$ cat src/rtl/stack_cmd_seq.sv
// stack_cmd_seq
//
// Command sequencer sitting in front of a pair of 8-bit LIFO stacks that share
// one select line. A single command is taken over a valid/ready handshake.
// Compound operations (DUP, SWAP, MOVE, CLEAR) are expanded into a short run of
// push/pop strobes. Exactly one response is returned per accepted command.
//
// Ports
//   clk, rst_n         clock (rising edge), synchronous active-low reset
//   cmd_valid/ready    command handshake; ready is high only while idle
//   cmd_op/sel/data    opcode (NOP PUSH POP PEEK DUP SWAP MOVE CLEAR),
//                      target stack (source for MOVE), PUSH operand
//   rsp_valid          one-cycle completion pulse
//   rsp_data/err       result and error flag, held until the next response
//   stk_select         shared stack select
//   stk_push/pop       push / pop strobes, never both high
//   stk_wdata          push data
//   stk_rdata          top of the currently selected stack (0 when empty)
//   stk_empty/full     per-stack status, bit i = stack i
module stack_cmd_seq #(
    parameter int DEPTH = 16
) (
    input  logic       clk,
    input  logic       rst_n,
    input  logic       cmd_valid,
    output logic       cmd_ready,
    input  logic [2:0] cmd_op,
    input  logic       cmd_sel,
    input  logic [7:0] cmd_data,
    output logic       rsp_valid,
    output logic [7:0] rsp_data,
    output logic       rsp_err,
    output logic       stk_select,
    output logic       stk_push,
    output logic       stk_pop,
    output logic [7:0] stk_wdata,
    input  logic [7:0] stk_rdata,
    input  logic [1:0] stk_empty,
    input  logic [1:0] stk_full
);

    // CLEAR can remove at most DEPTH items, so the counter holds 0..DEPTH.
    localparam int CNT_W = $clog2(DEPTH + 1);

    typedef enum logic [1:0] {
        S_IDLE,
        S_EXEC,
        S_RESP
    } state_t;

    typedef enum logic [2:0] {
        OP_NOP   = 3'd0,
        OP_PUSH  = 3'd1,
        OP_POP   = 3'd2,
        OP_PEEK  = 3'd3,
        OP_DUP   = 3'd4,
        OP_SWAP  = 3'd5,
        OP_MOVE  = 3'd6,
        OP_CLEAR = 3'd7
    } op_t;

    state_t           state_q;
    logic [1:0]       step_q;
    op_t              op_q;
    logic             sel_q;
    logic [7:0]       data_q;
    logic [7:0]       t0_q;
    logic [7:0]       t1_q;
    logic [CNT_W-1:0] count_q;
    logic             rsp_valid_q;
    logic [7:0]       rsp_data_q;
    logic             rsp_err_q;

    // Status of the latched target stack and of the other stack.
    logic empty_s;
    logic full_s;
    logic full_o;

    assign empty_s = stk_empty[sel_q];
    assign full_s  = stk_full[sel_q];
    assign full_o  = stk_full[~sel_q];

    // Per-cycle EXEC outcome: finish (with data/err), temp loads, CLEAR count.
    logic       fin;
    logic       fin_err;
    logic [7:0] fin_data;
    logic       ld_t0;
    logic       ld_t1;
    logic       cnt_inc;

    always_comb begin
        fin      = 1'b0;
        fin_err  = 1'b0;
        fin_data = 8'h00;
        ld_t0    = 1'b0;
        ld_t1    = 1'b0;
        cnt_inc  = 1'b0;
        unique case (op_q)
            OP_NOP: begin
                fin = 1'b1;
            end
            OP_PUSH: begin
                fin = 1'b1;
                if (full_s) fin_err  = 1'b1;
                else        fin_data = data_q;
            end
            OP_POP, OP_PEEK: begin
                fin = 1'b1;
                if (empty_s) fin_err  = 1'b1;
                else         fin_data = stk_rdata;
            end
            OP_DUP: begin
                if (step_q == 2'd0) begin
                    if (empty_s || full_s) begin
                        fin     = 1'b1;
                        fin_err = 1'b1;
                    end else begin
                        ld_t0 = 1'b1;
                    end
                end else begin
                    fin      = 1'b1;
                    fin_data = t0_q;
                end
            end
            OP_SWAP: begin
                unique case (step_q)
                    2'd0: begin
                        if (empty_s) begin
                            fin     = 1'b1;
                            fin_err = 1'b1;
                        end else begin
                            ld_t0 = 1'b1;
                        end
                    end
                    2'd1: begin
                        // Stack held a single entry: it gets restored below.
                        if (empty_s) begin
                            fin     = 1'b1;
                            fin_err = 1'b1;
                        end else begin
                            ld_t1 = 1'b1;
                        end
                    end
                    2'd2: begin
                    end
                    default: begin
                        fin      = 1'b1;
                        fin_data = t1_q;
                    end
                endcase
            end
            OP_MOVE: begin
                if (step_q == 2'd0) begin
                    if (empty_s || full_o) begin
                        fin     = 1'b1;
                        fin_err = 1'b1;
                    end else begin
                        ld_t0 = 1'b1;
                    end
                end else begin
                    fin      = 1'b1;
                    fin_data = t0_q;
                end
            end
            default: begin
                // CLEAR: pop until the stack reports empty.
                if (empty_s) begin
                    fin      = 1'b1;
                    fin_data = 8'(count_q);
                end else begin
                    cnt_inc = 1'b1;
                end
            end
        endcase
    end

    // Strobe decode. Strobes are gated by the flags of the same cycle so that
    // an error exit never disturbs the stacks; the stacks act on the next edge.
    logic       sel_eff;
    logic       push_c;
    logic       pop_c;
    logic [7:0] wdata_c;

    always_comb begin
        sel_eff = sel_q;
        push_c  = 1'b0;
        pop_c   = 1'b0;
        wdata_c = 8'h00;
        if (state_q == S_EXEC) begin
            unique case (op_q)
                OP_PUSH: begin
                    if (!full_s) begin
                        push_c  = 1'b1;
                        wdata_c = data_q;
                    end
                end
                OP_POP: begin
                    pop_c = !empty_s;
                end
                OP_DUP: begin
                    if (step_q == 2'd1) begin
                        push_c  = 1'b1;
                        wdata_c = t0_q;
                    end
                end
                OP_SWAP: begin
                    unique case (step_q)
                        2'd0: pop_c = !empty_s;
                        2'd1: begin
                            if (empty_s) begin
                                push_c  = 1'b1;
                                wdata_c = t0_q;
                            end else begin
                                pop_c = 1'b1;
                            end
                        end
                        2'd2: begin
                            push_c  = 1'b1;
                            wdata_c = t0_q;
                        end
                        default: begin
                            push_c  = 1'b1;
                            wdata_c = t1_q;
                        end
                    endcase
                end
                OP_MOVE: begin
                    if (step_q == 2'd0) begin
                        pop_c = !(empty_s || full_o);
                    end else begin
                        sel_eff = ~sel_q;
                        push_c  = 1'b1;
                        wdata_c = t0_q;
                    end
                end
                OP_CLEAR: begin
                    pop_c = !empty_s;
                end
                default: begin
                end
            endcase
        end
    end

    assign cmd_ready  = (state_q == S_IDLE);
    assign stk_select = (state_q == S_EXEC) ? sel_eff : 1'b0;
    assign stk_push   = push_c;
    assign stk_pop    = pop_c;
    assign stk_wdata  = wdata_c;
    assign rsp_valid  = rsp_valid_q;
    assign rsp_data   = rsp_data_q;
    assign rsp_err    = rsp_err_q;

    always_ff @(posedge clk) begin
        if (!rst_n) begin
            state_q     <= S_IDLE;
            step_q      <= 2'd0;
            op_q        <= OP_NOP;
            sel_q       <= 1'b0;
            data_q      <= 8'h00;
            t0_q        <= 8'h00;
            t1_q        <= 8'h00;
            count_q     <= '0;
            rsp_valid_q <= 1'b0;
            rsp_data_q  <= 8'h00;
            rsp_err_q   <= 1'b0;
        end else begin
            rsp_valid_q <= 1'b0;
            unique case (state_q)
                S_IDLE: begin
                    if (cmd_valid) begin
                        op_q    <= op_t'(cmd_op);
                        sel_q   <= cmd_sel;
                        data_q  <= cmd_data;
                        count_q <= '0;
                        step_q  <= 2'd0;
                        // NOP has nothing to execute and responds immediately.
                        if (op_t'(cmd_op) == OP_NOP) begin
                            state_q     <= S_RESP;
                            rsp_valid_q <= 1'b1;
                            rsp_data_q  <= 8'h00;
                            rsp_err_q   <= 1'b0;
                        end else begin
                            state_q <= S_EXEC;
                        end
                    end
                end
                S_EXEC: begin
                    if (ld_t0)   t0_q    <= stk_rdata;
                    if (ld_t1)   t1_q    <= stk_rdata;
                    if (cnt_inc) count_q <= count_q + 1'b1;
                    step_q <= step_q + 2'd1;
                    if (fin) begin
                        state_q     <= S_RESP;
                        rsp_valid_q <= 1'b1;
                        rsp_data_q  <= fin_data;
                        rsp_err_q   <= fin_err;
                    end
                end
                S_RESP: begin
                    state_q <= S_IDLE;
                end
                default: begin
                    state_q <= S_IDLE;
                end
            endcase
        end
    end

endmodule
$ cat config.mk
export PLATFORM = ihp-sg13g2
export DESIGN_NAME = stack_cmd_seq
export DESIGN_NICKNAME = d
export VERILOG_FILES = /design/src/rtl/stack_cmd_seq.sv
export SDC_FILE = /design/constraint.sdc
export NUM_CORES = 1
export LEC_CHECK = 0
export ABC_AREA = 1
export BUFFER_PORTS_ARGS = -buffer_cell sg13g2_buf_2
export CORE_MARGIN = 17
export CORE_UTILIZATION = 40
export CTS_BUF_LIST = sg13g2_buf_8
export DETAILED_ROUTE_END_ITERATION = 16
export GPL_TIMING_DRIVEN = 0
export SKIP_CTS_REPAIR_TIMING = 1
export SYNTH_ARGS = -nofsm -noshare
export SYNTH_HDL_FRONTEND = slang
export SYNTH_SLANG_ARGS = --single-unit
$ cat constraint.sdc
create_clock -name clk -period 2 [get_ports clk]
set_input_delay 0.5 -clock clk [delete_from_list [all_inputs] [get_ports clk]]
set_output_delay 0.5 -clock clk [all_outputs]
set_load 0.1 [all_outputs]
$ cat ihp-sg13g2_excerpts/config.mk
# Excerpt of ihp-sg13g2/config.mk
# The design's config.mk overrides what is set with ?=.
export DONT_USE_CELLS += \
sg13g2_lgcp_1 \
sg13g2_sighold \
sg13g2_slgcp_1 \
sg13g2_dfrbp_2
export IO_PLACER_V ?= Metal2
export IO_PLACER_H ?= Metal3
export CORE_MARGIN ?= 17.5
export PLACE_DENSITY ?= 0.65
export MIN_ROUTING_LAYER    ?= Metal2
export MAX_ROUTING_LAYER    ?= Metal5
$ cat ihp-sg13g2_excerpts/tech.lef
# Excerpt of ihp-sg13g2/lef/sg13g2_tech.lef
LAYER Metal2
  TYPE ROUTING ;
  DIRECTION VERTICAL ;
  PITCH 0.48 ;
  WIDTH 0.20 ;
END Metal2
LAYER Metal3
  TYPE ROUTING ;
  DIRECTION HORIZONTAL ;
  PITCH 0.42 ;
  WIDTH 0.20 ;
END Metal3
LAYER Metal4
  TYPE ROUTING ;
  DIRECTION VERTICAL ;
  PITCH 0.48 ;
  WIDTH 0.20 ;
END Metal4
LAYER Metal5
  TYPE ROUTING ;
  DIRECTION HORIZONTAL ;
  PITCH 0.42 ;
  WIDTH 0.20 ;
END Metal5
# Excerpt of ihp-sg13g2/lef/sg13g2_stdcell.lef
SITE CoreSite
  CLASS CORE ;
  SIZE 0.48 BY 3.78 ;
END CoreSite
$ cat ihp-sg13g2_excerpts/setRC.tcl
# Excerpt of ihp-sg13g2/setRC.tcl
# Resistance in kohm and capacitance in pF, per um of wire. Final timing uses extracted values instead.
set_layer_rc -layer Metal2 -resistance 2.53519E-03 -capacitance 1.69121E-04
set_layer_rc -layer Metal3 -resistance 1.54329E-03 -capacitance 1.82832E-04
set_layer_rc -layer Metal4 -resistance 6.31424E-04 -capacitance 1.66454E-04
set_layer_rc -layer Metal5 -resistance 6.84051E-04 -capacitance 8.57431E-05
set_wire_rc -signal -resistance 2.07259E-03 -capacitance 1.73072E-04
set_wire_rc -clock -resistance 2.48603E-03 -capacitance 1.44812E-04
$ cat ihp-sg13g2_excerpts/cells.lib
/* An excerpt, not the whole library; the values are those that the flow read. It holds, for a
   selection of cell families, the type with the most instances after synthesis of the first run. It
   also covers part of the worst setup path after layout of the first run. Delay tables are given
   for some arcs of that path, cut to the rows and columns near its slews and loads. Further tables
   are examples, with their first few index points only. Everything else is left out. */
/* ihp-sg13g2/lib/sg13g2_stdcell_typ_1p20V_25C.lib */
library (sg13g2_stdcell_typ_1p20V_25C) {
  delay_model : table_lookup;
  capacitive_load_unit (1,pf);
  leakage_power_unit : "1pW";
  time_unit : "1ns";
  voltage_unit : "1V";
  nom_temperature : 25;
  nom_voltage : 1.2;
  operating_conditions (sg13g2_stdcell_typ_1p20V_25C) {
    process : 1;
    temperature : 25;
    voltage : 1.2;
  }
  lu_table_template (TIMING_DELAY_7x7ds1) {
    variable_1 : input_net_transition;
    variable_2 : total_output_net_capacitance;
  }
  power_lut_template (passive_POWER_7x1ds1) {
    variable_1 : input_transition_time;
  }
  cell (sg13g2_a21oi_1) {
    area : 9.072;
    cell_leakage_power : 114.477;
    pin (Y) {
      direction : "output";
      function : "!((A1*A2)+B1)";
    }
    pin (A1) {
      direction : "input";
      capacitance : 0.00301392;
      rise_capacitance : 0.00298592;
      fall_capacitance : 0.00304192;
    }
    pin (A2) {
      direction : "input";
      capacitance : 0.00304949;
      rise_capacitance : 0.00309582;
      fall_capacitance : 0.00300316;
    }
    pin (B1) {
      direction : "input";
      capacitance : 0.00287829;
      rise_capacitance : 0.0029488;
      fall_capacitance : 0.00280779;
    }
  }
  cell (sg13g2_a21oi_2) {
    area : 14.5152;
    pin (Y) {
      direction : "output";
      function : "!((A1*A2)+B1)";
      timing () {
        related_pin : "A1";
        timing_sense : negative_unate;
        timing_type : combinational;
        cell_rise (TIMING_DELAY_7x7ds1) {
          index_1 ("0.0186, 0.0966");
          index_2 ("0.001, 0.0468, 0.078");
          values ( \
            "0.0426892, 0.17852, 0.269002", \
            "0.0672979, 0.210893, 0.301835" \
          );
        }
      }
    }
    pin (A1) {
      direction : "input";
      capacitance : 0.00581304;
      rise_capacitance : 0.00575811;
      fall_capacitance : 0.00586796;
    }
    pin (A2) {
      direction : "input";
      capacitance : 0.00608028;
      rise_capacitance : 0.00617136;
      fall_capacitance : 0.0059892;
    }
    pin (B1) {
      direction : "input";
      capacitance : 0.00564011;
      rise_capacitance : 0.00578165;
      fall_capacitance : 0.00549856;
    }
  }
  cell (sg13g2_buf_4) {
    area : 14.5152;
    pin (X) {
      direction : "output";
      function : "A";
      timing () {
        related_pin : "A";
        timing_sense : positive_unate;
        timing_type : combinational;
        cell_rise (TIMING_DELAY_7x7ds1) {
          index_1 ("0.0186, 0.0966");
          index_2 ("0.001, 0.0936, 0.156");
          values ( \
            "0.0708627, 0.146472, 0.190494", \
            "0.112562, 0.189354, 0.233147" \
          );
        }
      }
    }
    pin (A) {
      direction : "input";
      capacitance : 0.00370215;
      rise_capacitance : 0.0038592;
      fall_capacitance : 0.00354511;
    }
  }
  cell (sg13g2_buf_8) {
    area : 23.5872;
    pin (X) {
      direction : "output";
      function : "A";
      timing () {
        related_pin : "A";
        timing_sense : positive_unate;
        timing_type : combinational;
        cell_rise (TIMING_DELAY_7x7ds1) {
          index_1 ("0.0186, 0.0966, 0.174");
          index_2 ("0.001, 0.1872, 0.312");
          values ( \
            "0.0558704, 0.128711, 0.172578", \
            "0.0936785, 0.167695, 0.211413", \
            "0.118276, 0.194256, 0.23788" \
          );
        }
      }
    }
    pin (A) {
      direction : "input";
      capacitance : 0.00856578;
      rise_capacitance : 0.00870885;
      fall_capacitance : 0.00842272;
    }
  }
  cell (sg13g2_dfrbpq_1) {
    area : 48.9888;
    cell_leakage_power : 510.516;
    pin (Q) {
      direction : "output";
      function : "IQ";
    }
    pin (CLK) {
      direction : "input";
      capacitance : 0.00276968;
      rise_capacitance : 0.00296935;
      fall_capacitance : 0.00253673;
      internal_power () {
        rise_power (passive_POWER_7x1ds1) {
          index_1 ("0.0186, 0.0966");
          values ( \
            "0.0110468, 0.0106605" \
          );
        }
      }
    }
    pin (D) {
      direction : "input";
      capacitance : 0.00141962;
      rise_capacitance : 0.00140953;
      fall_capacitance : 0.00142972;
    }
    pin (RESET_B) {
      direction : "input";
      capacitance : 0.00508666;
      rise_capacitance : 0.00509659;
      fall_capacitance : 0.00507838;
    }
    ff (IQ,IQN) {
      clear : "RESET_B'";
      clocked_on : "CLK";
      next_state : "D";
    }
  }
  cell (sg13g2_inv_1) {
    area : 5.4432;
    cell_leakage_power : 63.0032;
    pin (Y) {
      direction : "output";
      function : "!(A)";
      timing () {
        related_pin : "A";
        timing_sense : negative_unate;
        timing_type : combinational;
        cell_fall (TIMING_DELAY_7x7ds1) {
          index_1 ("0.0186, 0.0966");
          index_2 ("0.001, 0.0234, 0.039");
          values ( \
            "0.0198838, 0.0721482, 0.106608", \
            "0.0396842, 0.11785, 0.155482" \
          );
        }
      }
    }
    pin (A) {
      direction : "input";
      capacitance : 0.00286745;
      rise_capacitance : 0.0029192;
      fall_capacitance : 0.00281571;
    }
  }
  cell (sg13g2_nand2_1) {
    area : 7.2576;
    cell_leakage_power : 81.2456;
    pin (Y) {
      direction : "output";
      function : "!(A*B)";
    }
    pin (A) {
      direction : "input";
      capacitance : 0.00288593;
      rise_capacitance : 0.00292764;
      fall_capacitance : 0.00284422;
    }
    pin (B) {
      direction : "input";
      capacitance : 0.00297812;
      rise_capacitance : 0.00309603;
      fall_capacitance : 0.0028602;
    }
  }
  cell (sg13g2_nand2_2) {
    area : 10.8864;
    pin (Y) {
      direction : "output";
      function : "!(A*B)";
      timing () {
        related_pin : "A";
        timing_sense : negative_unate;
        timing_type : combinational;
        cell_rise (TIMING_DELAY_7x7ds1) {
          index_1 ("0.0186, 0.0966");
          index_2 ("0.001, 0.0468");
          values ( \
            "0.0204448, 0.0866931", \
            "0.0389719, 0.129352" \
          );
        }
      }
      timing () {
        related_pin : "B";
        timing_sense : negative_unate;
        timing_type : combinational;
        cell_rise (TIMING_DELAY_7x7ds1) {
          index_1 ("0.0186, 0.0966, 0.174");
          index_2 ("0.001, 0.0468");
          values ( \
            "0.0246127, 0.0903247", \
            "0.0487727, 0.133504", \
            "0.0611994, 0.168046" \
          );
        }
      }
    }
    pin (A) {
      direction : "input";
      capacitance : 0.00559162;
      rise_capacitance : 0.00568422;
      fall_capacitance : 0.00549903;
    }
    pin (B) {
      direction : "input";
      capacitance : 0.00571313;
      rise_capacitance : 0.00595231;
      fall_capacitance : 0.00547395;
    }
  }
  cell (sg13g2_o21ai_1) {
    area : 9.072;
    pin (Y) {
      direction : "output";
      function : "!((A1+A2)*B1)";
      timing () {
        related_pin : "A1";
        timing_sense : negative_unate;
        timing_type : combinational;
        cell_rise (TIMING_DELAY_7x7ds1) {
          index_1 ("0.0186, 0.0966, 0.174, 0.3294");
          index_2 ("0.001, 0.0234");
          values ( \
            "0.0668415, 0.223627", \
            "0.0953483, 0.256032", \
            "0.113884, 0.283765", \
            "0.14018, 0.334521" \
          );
        }
      }
    }
    pin (A1) {
      direction : "input";
      capacitance : 0.00337155;
      rise_capacitance : 0.00346418;
      fall_capacitance : 0.00327892;
    }
    pin (A2) {
      direction : "input";
      capacitance : 0.0033406;
      rise_capacitance : 0.00352754;
      fall_capacitance : 0.00315366;
    }
    pin (B1) {
      direction : "input";
      capacitance : 0.00320963;
      rise_capacitance : 0.00329962;
      fall_capacitance : 0.00311964;
    }
  }
}
### The excerpt's cells in the synthesized netlist of the first run

Cells by type:

| cell type | number | total area (µm²) |
|---|---|---|
| nand2_1 | 90 | 653.2 |
| a21oi_1 | 57 | 517.1 |
| dfrbpq_1 | 47 | 2302.5 |
| inv_1 | 44 | 239.5 |
| o21ai_1 | 33 | 299.4 |
| nand2_2 | 15 | 163.3 |
| buf_8 | 3 | 70.8 |
| other types (20) | 104 | 957.9 |
| total | 393 | 5203.5 |

### Worst setup path after layout of the first run, arc by arc

With extracted wires. A load is pins plus wire; the timer also models wire resistance, so a delay can differ from the table's value at that load.

| launch | value |
|---|---|
| path kind | input port to output port |
| input arrival | 0.5000 ns |

Arcs:

| cell type | pins | edges | input wire delay (ns) | input transition (ns) | fanout | load (pF) | arc delay (ns) |
|---|---|---|---|---|---|---|---|
| buf_2 | A to X | rise to rise | 0.0000 | 0.0001 | 2 | 0.0114 | 0.0631 |
| inv_1 | A to Y | rise to fall | 0.0000 | 0.0333 | 1 | 0.0070 | 0.0388 |
| nand2_2 | B to Y | fall to rise | 0.0001 | 0.0295 | 1 | 0.0065 | 0.0362 |
| nand2_2 | B to Y | rise to fall | 0.0000 | 0.0290 | 3 | 0.0166 | 0.0712 |
| nand2_2 | A to Y | fall to rise | 0.0002 | 0.0644 | 2 | 0.0140 | 0.0541 |
| nand3_1 | A to Y | rise to fall | 0.0002 | 0.0492 | 2 | 0.0100 | 0.1105 |
| o21ai_1 | A1 to Y | fall to rise | 0.0001 | 0.1078 | 1 | 0.0047 | 0.1246 |
| buf_4 | A to X | rise to rise | 0.0000 | 0.0871 | 8 | 0.0568 | 0.1530 |
| nand2_1 | A to Y | rise to fall | 0.0013 | 0.0725 | 1 | 0.0090 | 0.0841 |
| a21oi_2 | A1 to Y | fall to rise | 0.0001 | 0.0690 | 1 | 0.0106 | 0.0880 |
| buf_8 | A to X | rise to rise | 0.0001 | 0.0936 | 1 | 0.1053 | 0.1322 |

| end of the path | value |
|---|---|
| arrival | 1.4604 ns |
| required time | 1.5000 ns |
| setup slack | 0.0396 ns |

==> run summary, run 1 <==
## Critical path
- **endpoint class of the critical path** output pin
- **end of the worst register-to-register path** rsp_data[3]
- **worst-path fanout max** 8
- **minimum setup slack among reg-to-reg paths** 0.58 ns
- **Crit path required time** 1.50 ns
- **critical path arrival** 1.46 ns
- **Crit Path Class** input pin to output pin
- **sort of element at the start of the critical path** input pin
- **startpoint of the worst register-to-register path** op_q[2]
- **worst reg-to-reg path cell count** 14

## Run status
- **run status** complete, no violations

## Floorplanning
- **starting utilization of the core area** 0.417
- **floorplan core area** 12,500 µm²
- **chip height** 148 µm
- **area of the die** 21,900 µm²
- **number of well-tap cells placed** 0
- **number of top-level pins** 49
- **count of standard-cell rows** 29
- **Horiz. Die Dim** 148 µm

## Clock tree
- **TritonCTS clock tree** done
- **cell at the root of the clock tree** sg13g2_buf_8
- **cts bufs inserted** 9
- **number of sinks handled by clock tree synthesis** 47
- **Bufs on Longest Clock Path** 2
- **clock insertion delay at the later pin of the skew report** 0.18 ns
- **clock-pin slew of the registers on the worst-case setup and hold paths** 0.03 ns
- **H-tree level count** 3

## Logic synthesis
- **summed instance area of the synthesized netlist** 5200 µm²
- **count of unique library cells instantiated by Yosys** 27
- **Post-Synthesis Mean Instance Area** 13.2 µm²
- **gate count after technology mapping** 393
- **sequential share of the synthesized area** 0.442
- **Synth Register Bits** 47
- **count of synthesis-stage warnings from yosys** 1

## Power
- **highest ir drop seen on vdd** 15.6 mV
- **Leakage Power** 401 nW
- **total power draw** 0.00226 W
- **Power Dens Cells** 344 nW/µm²

## Drt
- **average detailed-routed wire length per instance** 22.1 µm
- **average vias per placed instance** 5.36
- **DRT Wirelength** 11,400 µm
- **number of violations reported at the end of detailed-routing iteration 0** 222
- **number of antenna-violating nets in the routed design** 0
- **detailed-router iteration count before antenna repair** 4
- **DR DRC count** 0
- **via count of the routed design** 2,777

## Hold path
- **end point of the most critical hold path** t1_q[3]
- **cell depth of the worst min-delay path** 2
- **worst min-delay path startpoint** t1_q[3]
- **class of the tightest hold or removal check** flip-flop to flip-flop

## STA
- **maximum achievable frequency** 0.510 GHz
- **setup violation total in the final timing report** 0
- **Max transition margin** 0.893
- **Final Cycle Share** 0.980
- **Min Clock Period, post-route** 1.96 ns
- **RSZ-0062 raised after global routing** yes
- **number of max-fanout violations in the final report** 0
- **fin worst setup slack** 0.0396 ns
- **final count of hold timing violations** 0
- **max-slew violation count** 0
- **transition time of the tightest slew-check pin** 0.267 ns
- **clk_skew** 0.00484 ns

## Global routing
- **total congestion overflow after global routing** 0
- **initial antenna violation count** 0
- **first-pass GRT wire length** 17,500 µm
- **vias in the first global route** 2,743
- **GRT Util Overall** 0.0708
- **pin count of the biggest net entering global routing** 9

## Placement
- **post-detail-place hpwl** 9130 µm
- **count of placed standard cells including taps** 504
- **Area after DPL** 6140 µm²
- **quantity of I/O buffers inserted on ports** 48
- **worst setup slack after placement** -0.0912 ns
- **Final GP Congestion** 0.503

## Run
- **number of max-cap violations** 0

## Finish
- **layout net count** 546
- **number of filler instances in the final layout** 747
- **area used by multi-input combinational logic** 2490 µm²
- **fraction of final layout cells with drive strength greater than 1** 0.232
- **most frequent cells in the layout** sg13g2_nand2_1 (82), sg13g2_a21oi_1 (48), sg13g2_tiehi (47)
- **Layout area overhead** 26.3%
- **number of cells in the finished layout apart from fillers** 518
- **antenna diode instance count** 0
- **leading cell type in the layout, fill and taps excluded** sg13g2_nand2_1
- **sequential cell area** 2300 µm²
- **fin area** 6570 µm²

-- how the worst max path moves through the flow --
stage | start | end | slack, ns | depth (start not counted)
after floorplan | op_q[2] | stk_select | 0.02 | 5
after global placement | stk_empty[1] | stk_wdata[4] | -0.05 | 11
after detailed placement | op_q[2] | stk_wdata[4] | -0.09 | 11
after CTS | op_q[2] | stk_wdata[4] | -0.30 | 11
after global routing | stk_empty[0] | stk_wdata[2] | -0.03 | 11
final | stk_empty[0] | stk_wdata[2] | 0.04 | 11
-- cells by family (layout without fill, tap and decap cells) --
| logic type | Yosys count | after routing | synth area share |
|---|---|---|---|
| simple gates | 181 | 181 | 0.288 |
| compound gates | 97 | 97 | 0.173 |
| buf+inv | 66 | 145 | 0.0924 |
| flops | 47 | 47 | 0.442 |
| other cells | 1 | 47 | 0.00139 |
| xor+xnor | 1 | 1 | 0.00279 |
-- routing by layer --
metal   wire, µm  global-route usage
Metal5         0                   0
Metal4       396             0.00188
Metal3      4830               0.110
Metal2      6220               0.180
-- area by class of cell --
class                   count  share of cell area
multi-input cells         279               0.379
flip-flops and latches     47               0.351
repair buffers             69               0.111
tie cells                  47              0.0519
inverters                  51              0.0475
clock buffers               9              0.0323
plain buffers              15              0.0265
clock inverters             1            0.000829
-- metrics by stage --
stage	TNS [ns]	utilization	hold WS, ns
final	0	0.527	0.292
after global routing	-0.169	0.527	0.307
after CTS	-2.39	0.510	0.294
after detailed placement	-0.622	0.492	0.285
after global placement	-0.291	0.482	0.280
after floorplan	0	-	0.267
-- critical path, cell delays in order --
cell            delay [ns]
sg13g2_buf_2          0.06
sg13g2_inv_1          0.04
sg13g2_nand2_2        0.04
sg13g2_nand2_2        0.07
sg13g2_nand2_2        0.05
sg13g2_nand3_1        0.11
sg13g2_o21ai_1        0.12
sg13g2_buf_4          0.15
sg13g2_nand2_1        0.08
sg13g2_a21oi_2        0.09
sg13g2_buf_8          0.13
-- registers in the layout (all words and copies together), names as in the netlist --
signal,cells
sel_q,1
t0_q,8
t1_q,8
state_q,2
data_q,8
count_q,5
rsp_valid,1
step_q,2
op_q,3
rsp_err,1
rsp_data,8
-- cell usage after synthesis --
cell,number,share of area
sg13g2_nand2_1,90,0.13
sg13g2_a21oi_1,57,0.099
sg13g2_dfrbpq_1,47,0.44
sg13g2_inv_1,44,0.046
sg13g2_o21ai_1,33,0.058
sg13g2_nor2_1,25,0.035
sg13g2_nand3_1,18,0.031
sg13g2_nand2_2,15,0.031
sg13g2_nor2b_1,13,0.023
sg13g2_nor2_2,7,0.015
sg13g2_buf_1,6,0.0084
sg13g2_buf_2,6,0.010
sg13g2_nor3_1,6,0.010
sg13g2_a22oi_1,4,0.0083
sg13g2_buf_8,3,0.014
sg13g2_inv_2,3,0.0042
sg13g2_inv_4,3,0.0063
sg13g2_a21o_1,2,0.0049
sg13g2_nor2b_2,2,0.0049
sg13g2_nor3_2,2,0.0063
sg13g2_a221oi_1,1,0.0028
sg13g2_and2_1,1,0.0017
sg13g2_inv_8,1,0.0035
sg13g2_nand2b_1,1,0.0017
sg13g2_nand3b_1,1,0.0024
sg13g2_tiehi,1,0.0014
sg13g2_xor2_1,1,0.0028
-- report_power, final --
part,total [W],switching [W],internal (W)
Sequential,0.00135,0.0000226,0.00133
Clock,0.000578,0.000245,0.000332
Combinational,0.000332,0.000229,0.000103
Total,0.00226,0.000497,0.00177
No activity file was read; power rests on OpenSTA's default activity.
==> inputs of run 2 (changes only) <==
==> constraint.sdc (replaced) <==
create_clock -name clk -period 2 [get_ports clk]
set_input_delay 0.5 -clock clk [delete_from_list [all_inputs] [get_ports clk]]
set_output_delay 0.5 -clock clk [all_outputs]
set_load 0.02 [all_outputs]
==> run summary, run 2 (synthesis results as in run 1) <==
## Run status
- **run status** complete, no violations

## Drt
- **detailed-router iteration count before antenna repair** 4
- **DR DRC count** 0
- **average detailed-routed wire length per instance** 21.3 µm
- **via count of the routed design** 2,808
- **detailed-routed wire length on Metal4** 465 µm
- **highest metal layer used by the detailed router** Metal4
- **number of violations reported at the end of detailed-routing iteration 0** 198
- **number of antenna-violating nets in the routed design** 0
- **DRT Wirelength** 11,000 µm
- **average vias per placed instance** 5.44
- **Routed Metal3 length** 4710 µm
- **wire length the detailed router placed on Metal2** 5810 µm

## Placement
- **count of placed standard cells including taps** 504
- **Final GP Congestion** 0.493
- **post-detail-place hpwl** 9070 µm
- **quantity of I/O buffers inserted on ports** 48

## STA
- **Final Cycle Share** 0.974
- **RSZ-0062 raised after global routing** yes
- **Min Clock Period, post-route** 1.95 ns
- **max-slew violation count** 0
- **setup violation total in the final timing report** 0
- **maximum achievable frequency** 0.513 GHz
- **transition time of the tightest slew-check pin** 0.221 ns
- **clk_skew** 0.00287 ns
- **Max transition margin** 0.912
- **final count of hold timing violations** 0
- **number of max-fanout violations in the final report** 0

## Clock tree
- **clock insertion delay at the later pin of the skew report** 0.17 ns
- **Bufs on Longest Clock Path** 2
- **cell at the root of the clock tree** sg13g2_buf_8
- **clock-pin slew of the registers on the worst-case setup and hold paths** 0.03 ns
- **H-tree level count** 3
- **number of sinks handled by clock tree synthesis** 47
- **TritonCTS clock tree** done
- **cts bufs inserted** 9

## Critical path
- **worst-path fanout max** 8
- **cell with the biggest individual delay on the critical path** sg13g2_buf_4
- **Crit path required time** 1.50 ns
- **critical path cell sequence** buf_2 -> inv_1 -> nand2_1 -> nand2_2 -> nand2_2 -> nand3_1 -> o21ai_1 -> buf_4 -> nand2_1 -> a21oi_1 -> buf_2
- **Crit Path Class** input pin to output pin
- **Buffers & Inverters on Critical Path** 4
- **endpoint class of the critical path** output pin
- **sort of element at the start of the critical path** input pin
- **critical path arrival** 1.45 ns
- **biggest cell delay along the critical path** 0.15 ns
- **cell class contributing the biggest share of worst-path delay** buffers and inverters

## Floorplanning
- **starting utilization of the core area** 0.417
- **floorplan core area** 12,500 µm²
- **chip height** 148 µm
- **number of top-level pins** 49
- **number of well-tap cells placed** 0
- **Horiz. Die Dim** 148 µm
- **area of the die** 21,900 µm²
- **count of standard-cell rows** 29

## Finish
- **leading cell type in the layout, fill and taps excluded** sg13g2_nand2_1
- **share of the core filled with cells** 0.513
- **number of filler instances in the final layout** 773
- **most frequent cells in the layout** sg13g2_nand2_1 (88), sg13g2_a21oi_1 (54), sg13g2_buf_2 (53)
- **sequential cell area** 2300 µm²
- **area used by multi-input combinational logic** 2440 µm²
- **layout net count** 544
- **fraction of final layout cells with drive strength greater than 1** 0.207
- **antenna diode instance count** 0
- **number of cells in the finished layout apart from fillers** 516
- **Layout area overhead** 22.9%

## Global routing
- **total congestion overflow after global routing** 0
- **pin count of the biggest net entering global routing** 9
- **initial antenna violation count** 0
- **vias in the first global route** 2,779
- **first-pass GRT wire length** 17,400 µm
- **GRT Util Overall** 0.0704

## Run
- **number of max-cap violations** 0

## Power
- **Leakage Power** 402 nW
- **Power Dens Cells** 341 nW/µm²
- **highest ir drop seen on vdd** 3.16 mV

## Hold path
- **class of the tightest hold or removal check** flip-flop to flip-flop

-- run 2: changes by cell type in the layout (fill, tap and decap cells not counted), sizes merged --
cell / change
buf: -2
-- run 2: final cells by class --
type | count | share of cell area
sequential | 47 | 0.360
buffer | 15 | 0.0272
tie | 47 | 0.0533
clock buffer | 9 | 0.0332
clock inverter | 1 | 0.000851
multi-input combinational | 279 | 0.381
inverter | 51 | 0.0488
timing repair buffer | 67 | 0.0959
-- run 2: final timing paths --
path | start | end | slack, ns | cells past startpoint
worst min register to register | data_q[2] | data_q[2] | 0.29 | 2
worst max register to register | op_q[2] | rsp_data[5] | 0.54 | 14
worst max-delay path | stk_empty[0] | stk_wdata[4] | 0.05 | 11
worst min-delay path | data_q[2] | data_q[2] | 0.29 | 2
-- run 2: metal layers --
metal	vias up	track usage
Metal5	-	0
Metal4	0	0.00126
Metal3	79	0.113
Metal2	1233	0.174
Metal1	1496	-
-- run 2: metrics by stage --
stage | power, W | area [µm²] | hold slack, ns | setup TNS [ns] | setup slack (ns)
after floorplan | 0.00153 | 5540 | 0.267 | 0 | 0.304
after CTS | 0.00219 | 6310 | 0.291 | -1.35 | -0.213
final | 0.00218 | 6400 | 0.292 | 0 | 0.0516
after global placement | 0.00161 | 5970 | 0.280 | 0 | 0.0437
after global routing | 0.00227 | 6400 | 0.309 | -0.125 | -0.0323
after detailed placement | 0.00162 | 6100 | 0.282 | -0.0152 | -0.0152
-- run 2: power by group --
| part | total (W) | switching (W) | internal, W |
|---|---|---|---|
| Sequential | 0.00135 | 0.0000213 | 0.00133 |
| Combinational | 0.000262 | 0.000162 | 0.000100 |
| Clock | 0.000565 | 0.000233 | 0.000332 |
-- run 2: worst reg2reg max path, stage by stage (launching register included) --
cell             delay [ns]
sg13g2_dfrbpq_1        0.19
sg13g2_buf_8           0.08
sg13g2_buf_4           0.12
sg13g2_nand2_1         0.08
sg13g2_nor2_1          0.12
sg13g2_nand2_1         0.12
sg13g2_nand2_1         0.07
sg13g2_nor2_2          0.05
sg13g2_nand2_2         0.03
sg13g2_nand2_2         0.08
sg13g2_buf_8           0.09
sg13g2_buf_1           0.14
sg13g2_nand3_1         0.06
sg13g2_nand2_1         0.05
sg13g2_nor2b_1         0.07
==> inputs of run 3 (changes only) <==
--- a/config.mk
+++ b/config.mk
@@ -6,11 +6,11 @@
 export NUM_CORES = 1
 export LEC_CHECK = 0
 export ABC_AREA = 1
-export BUFFER_PORTS_ARGS = -buffer_cell sg13g2_buf_2
 export CORE_MARGIN = 17
 export CORE_UTILIZATION = 40
 export CTS_BUF_LIST = sg13g2_buf_8
 export DETAILED_ROUTE_END_ITERATION = 16
+export DONT_BUFFER_PORTS = 1
 export GPL_TIMING_DRIVEN = 0
 export SKIP_CTS_REPAIR_TIMING = 1
 export SYNTH_ARGS = -nofsm -noshare
==> run summary, run 3 (synthesis results as in run 1) <==
## Run status
- **run status** complete, no violations

## Critical path
- **critical path cell sequence** buf_8 -> buf_2 -> nand2_2 -> nor2_2 -> buf_8 -> o21ai_1 -> o21ai_1 -> buf_4 -> nand2_1 -> a21oi_2
- **worst-path fanout max** 8
- **minimum setup slack among reg-to-reg paths** 0.52 ns
- **end of the worst register-to-register path** t0_q[6]
- **cell class contributing the biggest share of worst-path delay** buffers and inverters
- **Crit path required time** 1.50 ns
- **worst reg-to-reg path cell count** 11
- **cell with the biggest individual delay on the critical path** sg13g2_dfrbpq_1
- **biggest cell delay along the critical path** 0.19 ns
- **startpoint of the worst register-to-register path** op_q[2]
- **critical path arrival** 1.40 ns
- **Buffers & Inverters on Critical Path** 4
- **sort of element at the start of the critical path** flip-flop
- **Crit Path Class** flip-flop to output pin
- **endpoint class of the critical path** output pin

## Finish
- **antenna diode instance count** 0
- **Layout area overhead** 14.4%
- **number of filler instances in the final layout** 775
- **layout net count** 495
- **fin area** 5950 µm²
- **leading cell type in the layout, fill and taps excluded** sg13g2_nand2_1
- **share of the core filled with cells** 0.477
- **fraction of final layout cells with drive strength greater than 1** 0.131
- **number of cells in the finished layout apart from fillers** 467
- **most frequent cells in the layout** sg13g2_nand2_1 (90), sg13g2_a21oi_1 (49), sg13g2_dfrbpq_1 (47), sg13g2_tiehi (47), sg13g2_inv_1 (45)

## Floorplanning
- **starting utilization of the core area** 0.417
- **number of well-tap cells placed** 0
- **chip height** 148 µm
- **count of standard-cell rows** 29
- **area of the die** 21,900 µm²
- **floorplan core area** 12,500 µm²
- **number of top-level pins** 49
- **Horiz. Die Dim** 148 µm

## Drt
- **average detailed-routed wire length per instance** 23.3 µm
- **average vias per placed instance** 5.60
- **Routed Metal3 length** 4730 µm
- **wire length the detailed router placed on Metal2** 5780 µm
- **via count of the routed design** 2,615
- **number of violations reported at the end of detailed-routing iteration 0** 128
- **DR DRC count** 0
- **number of antenna-violating nets in the routed design** 0
- **detailed-router iteration count before antenna repair** 4
- **detailed-routed wire length on Metal4** 380 µm
- **DRT Wirelength** 10,900 µm

## STA
- **number of max-fanout violations in the final report** 0
- **max-slew violation count** 0
- **Min Clock Period, post-route** 1.90 ns
- **final count of hold timing violations** 0
- **maximum achievable frequency** 0.527 GHz
- **setup violation total in the final timing report** 0
- **clk_skew** 0.00463 ns
- **transition time of the tightest slew-check pin** 0.326 ns
- **Final Cycle Share** 0.948
- **Max transition margin** 0.870
- **Min Hold Slack** 0.292 ns

## Clock tree
- **clock insertion delay at the later pin of the skew report** 0.17 ns
- **cell at the root of the clock tree** sg13g2_buf_8
- **clock-pin slew of the registers on the worst-case setup and hold paths** 0.03 ns
- **cts bufs inserted** 9
- **H-tree level count** 3
- **TritonCTS clock tree** done
- **number of sinks handled by clock tree synthesis** 47
- **Bufs on Longest Clock Path** 2

## Global routing
- **Metal4 usage in global routing** 0.00167
- **initial antenna violation count** 0
- **vias in the first global route** 2,682
- **first-pass GRT wire length** 17,100 µm
- **GRT Util Overall** 0.0702
- **most utilized layer in the global route result** Metal2
- **pin count of the biggest net entering global routing** 9
- **total congestion overflow after global routing** 0
- **Metal2 track demand over resource** 0.171
- **GR Layer Usage Metal3** 0.115

## Power
- **Leakage Power** 427 nW
- **combinational share of power** 0.099
- **proportion of power drawn by flip-flops and latches** 0.633
- **Sw Ratio** 0.193
- **Internal Power** 0.00174 W
- **Power Dens Cells** 362 nW/µm²
- **clock share of power** 0.268
- **highest ir drop seen on vdd** 11.7 mV
- **switching power summed over all nets** 0.000415 W

## Placement
- **count of placed standard cells including taps** 456
- **Area after DPL** 5660 µm²
- **quantity of I/O buffers inserted on ports** 0
- **Final GP Congestion** 0.502
- **post-detail-place hpwl** 8920 µm

## Hold path
- **cell depth of the worst min-delay path** 2
- **end point of the most critical hold path** data_q[0]
- **class of the tightest hold or removal check** flip-flop to flip-flop
- **worst min-delay path startpoint** data_q[0]

## Run
- **number of max-cap violations** 0

run 3: changes by cell type in the layout (fill, tap and decap cells not counted), sizes merged:
cell | before | now
buf | 91 | 42
run 3: power groups by stage:
stage | Sequential, W | Combinational, W | Clock, W
after global routing | 0.00137 | 0.000241 | 0.000625
after floorplan | 0.00137 | 0.000158 | 0
after CTS | 0.00136 | 0.000208 | 0.000592
final | 0.00136 | 0.000212 | 0.000577
after global placement | 0.00138 | 0.000196 | 0
after detailed placement | 0.00138 | 0.000207 | 0
run 3: layer usage:
layer	vias to the layer above	share of wire
Metal1	1403	-
Metal2	1144	0.53
Metal3	68	0.43
Metal4	0	0.035
Metal5	-	0
run 3: through the flow:
stage | worst slack, ns | total power, W | setup TNS (ns)
5_1_grt | -0.0202 | 0.00223 | -0.0844
3_5_place_dp | 0.0100 | 0.00158 | 0
3_3_place_gp | 0.111 | 0.00157 | 0
4_1_cts | -0.203 | 0.00216 | -1.50
2_1_floorplan | 0.304 | 0.00153 | 0
6_report | 0.104 | 0.00215 | 0
run 3: worst reg2reg max path, stage delays in order (launching register included):
cell and delay (ns):
sg13g2_dfrbpq_1 0.19, sg13g2_buf_8 0.08, sg13g2_buf_2 0.14, sg13g2_nand2_2 0.10, sg13g2_nor2_1 0.09, sg13g2_nand2_2 0.10
sg13g2_a21o_1 0.13, sg13g2_nand2_2 0.10, sg13g2_buf_8 0.11, sg13g2_buf_1 0.17, sg13g2_o21ai_1 0.09, sg13g2_a21oi_1 0.07
run 3: worst max-delay path by stage:
stage	endpoint	cells past startpoint	slack [ns]	start
after global routing	stk_wdata[2]	10	-0.02	op_q[2]
after floorplan	stk_wdata[0]	9	0.30	stk_empty[1]
after global placement	stk_wdata[0]	9	0.11	stk_empty[1]
final	stk_wdata[2]	10	0.10	op_q[2]
after detailed placement	stk_wdata[0]	10	0.01	op_q[2]
after CTS	stk_wdata[0]	10	-0.20	op_q[2]
run 3: final cells by class:
class | count | area, µm² | share of cell area
Timing Repair Buffer | 18 | 149 | 0.0250
Clock inverter | 1 | 5.44 | 0.000914
Sequential cell | 47 | 2300 | 0.387
Clock buffer | 9 | 212 | 0.0357
Tie cell | 47 | 341 | 0.0573
Buffer | 15 | 174 | 0.0293
Inverter | 51 | 312 | 0.0524
Multi-Input combinational cell | 279 | 2460 | 0.413
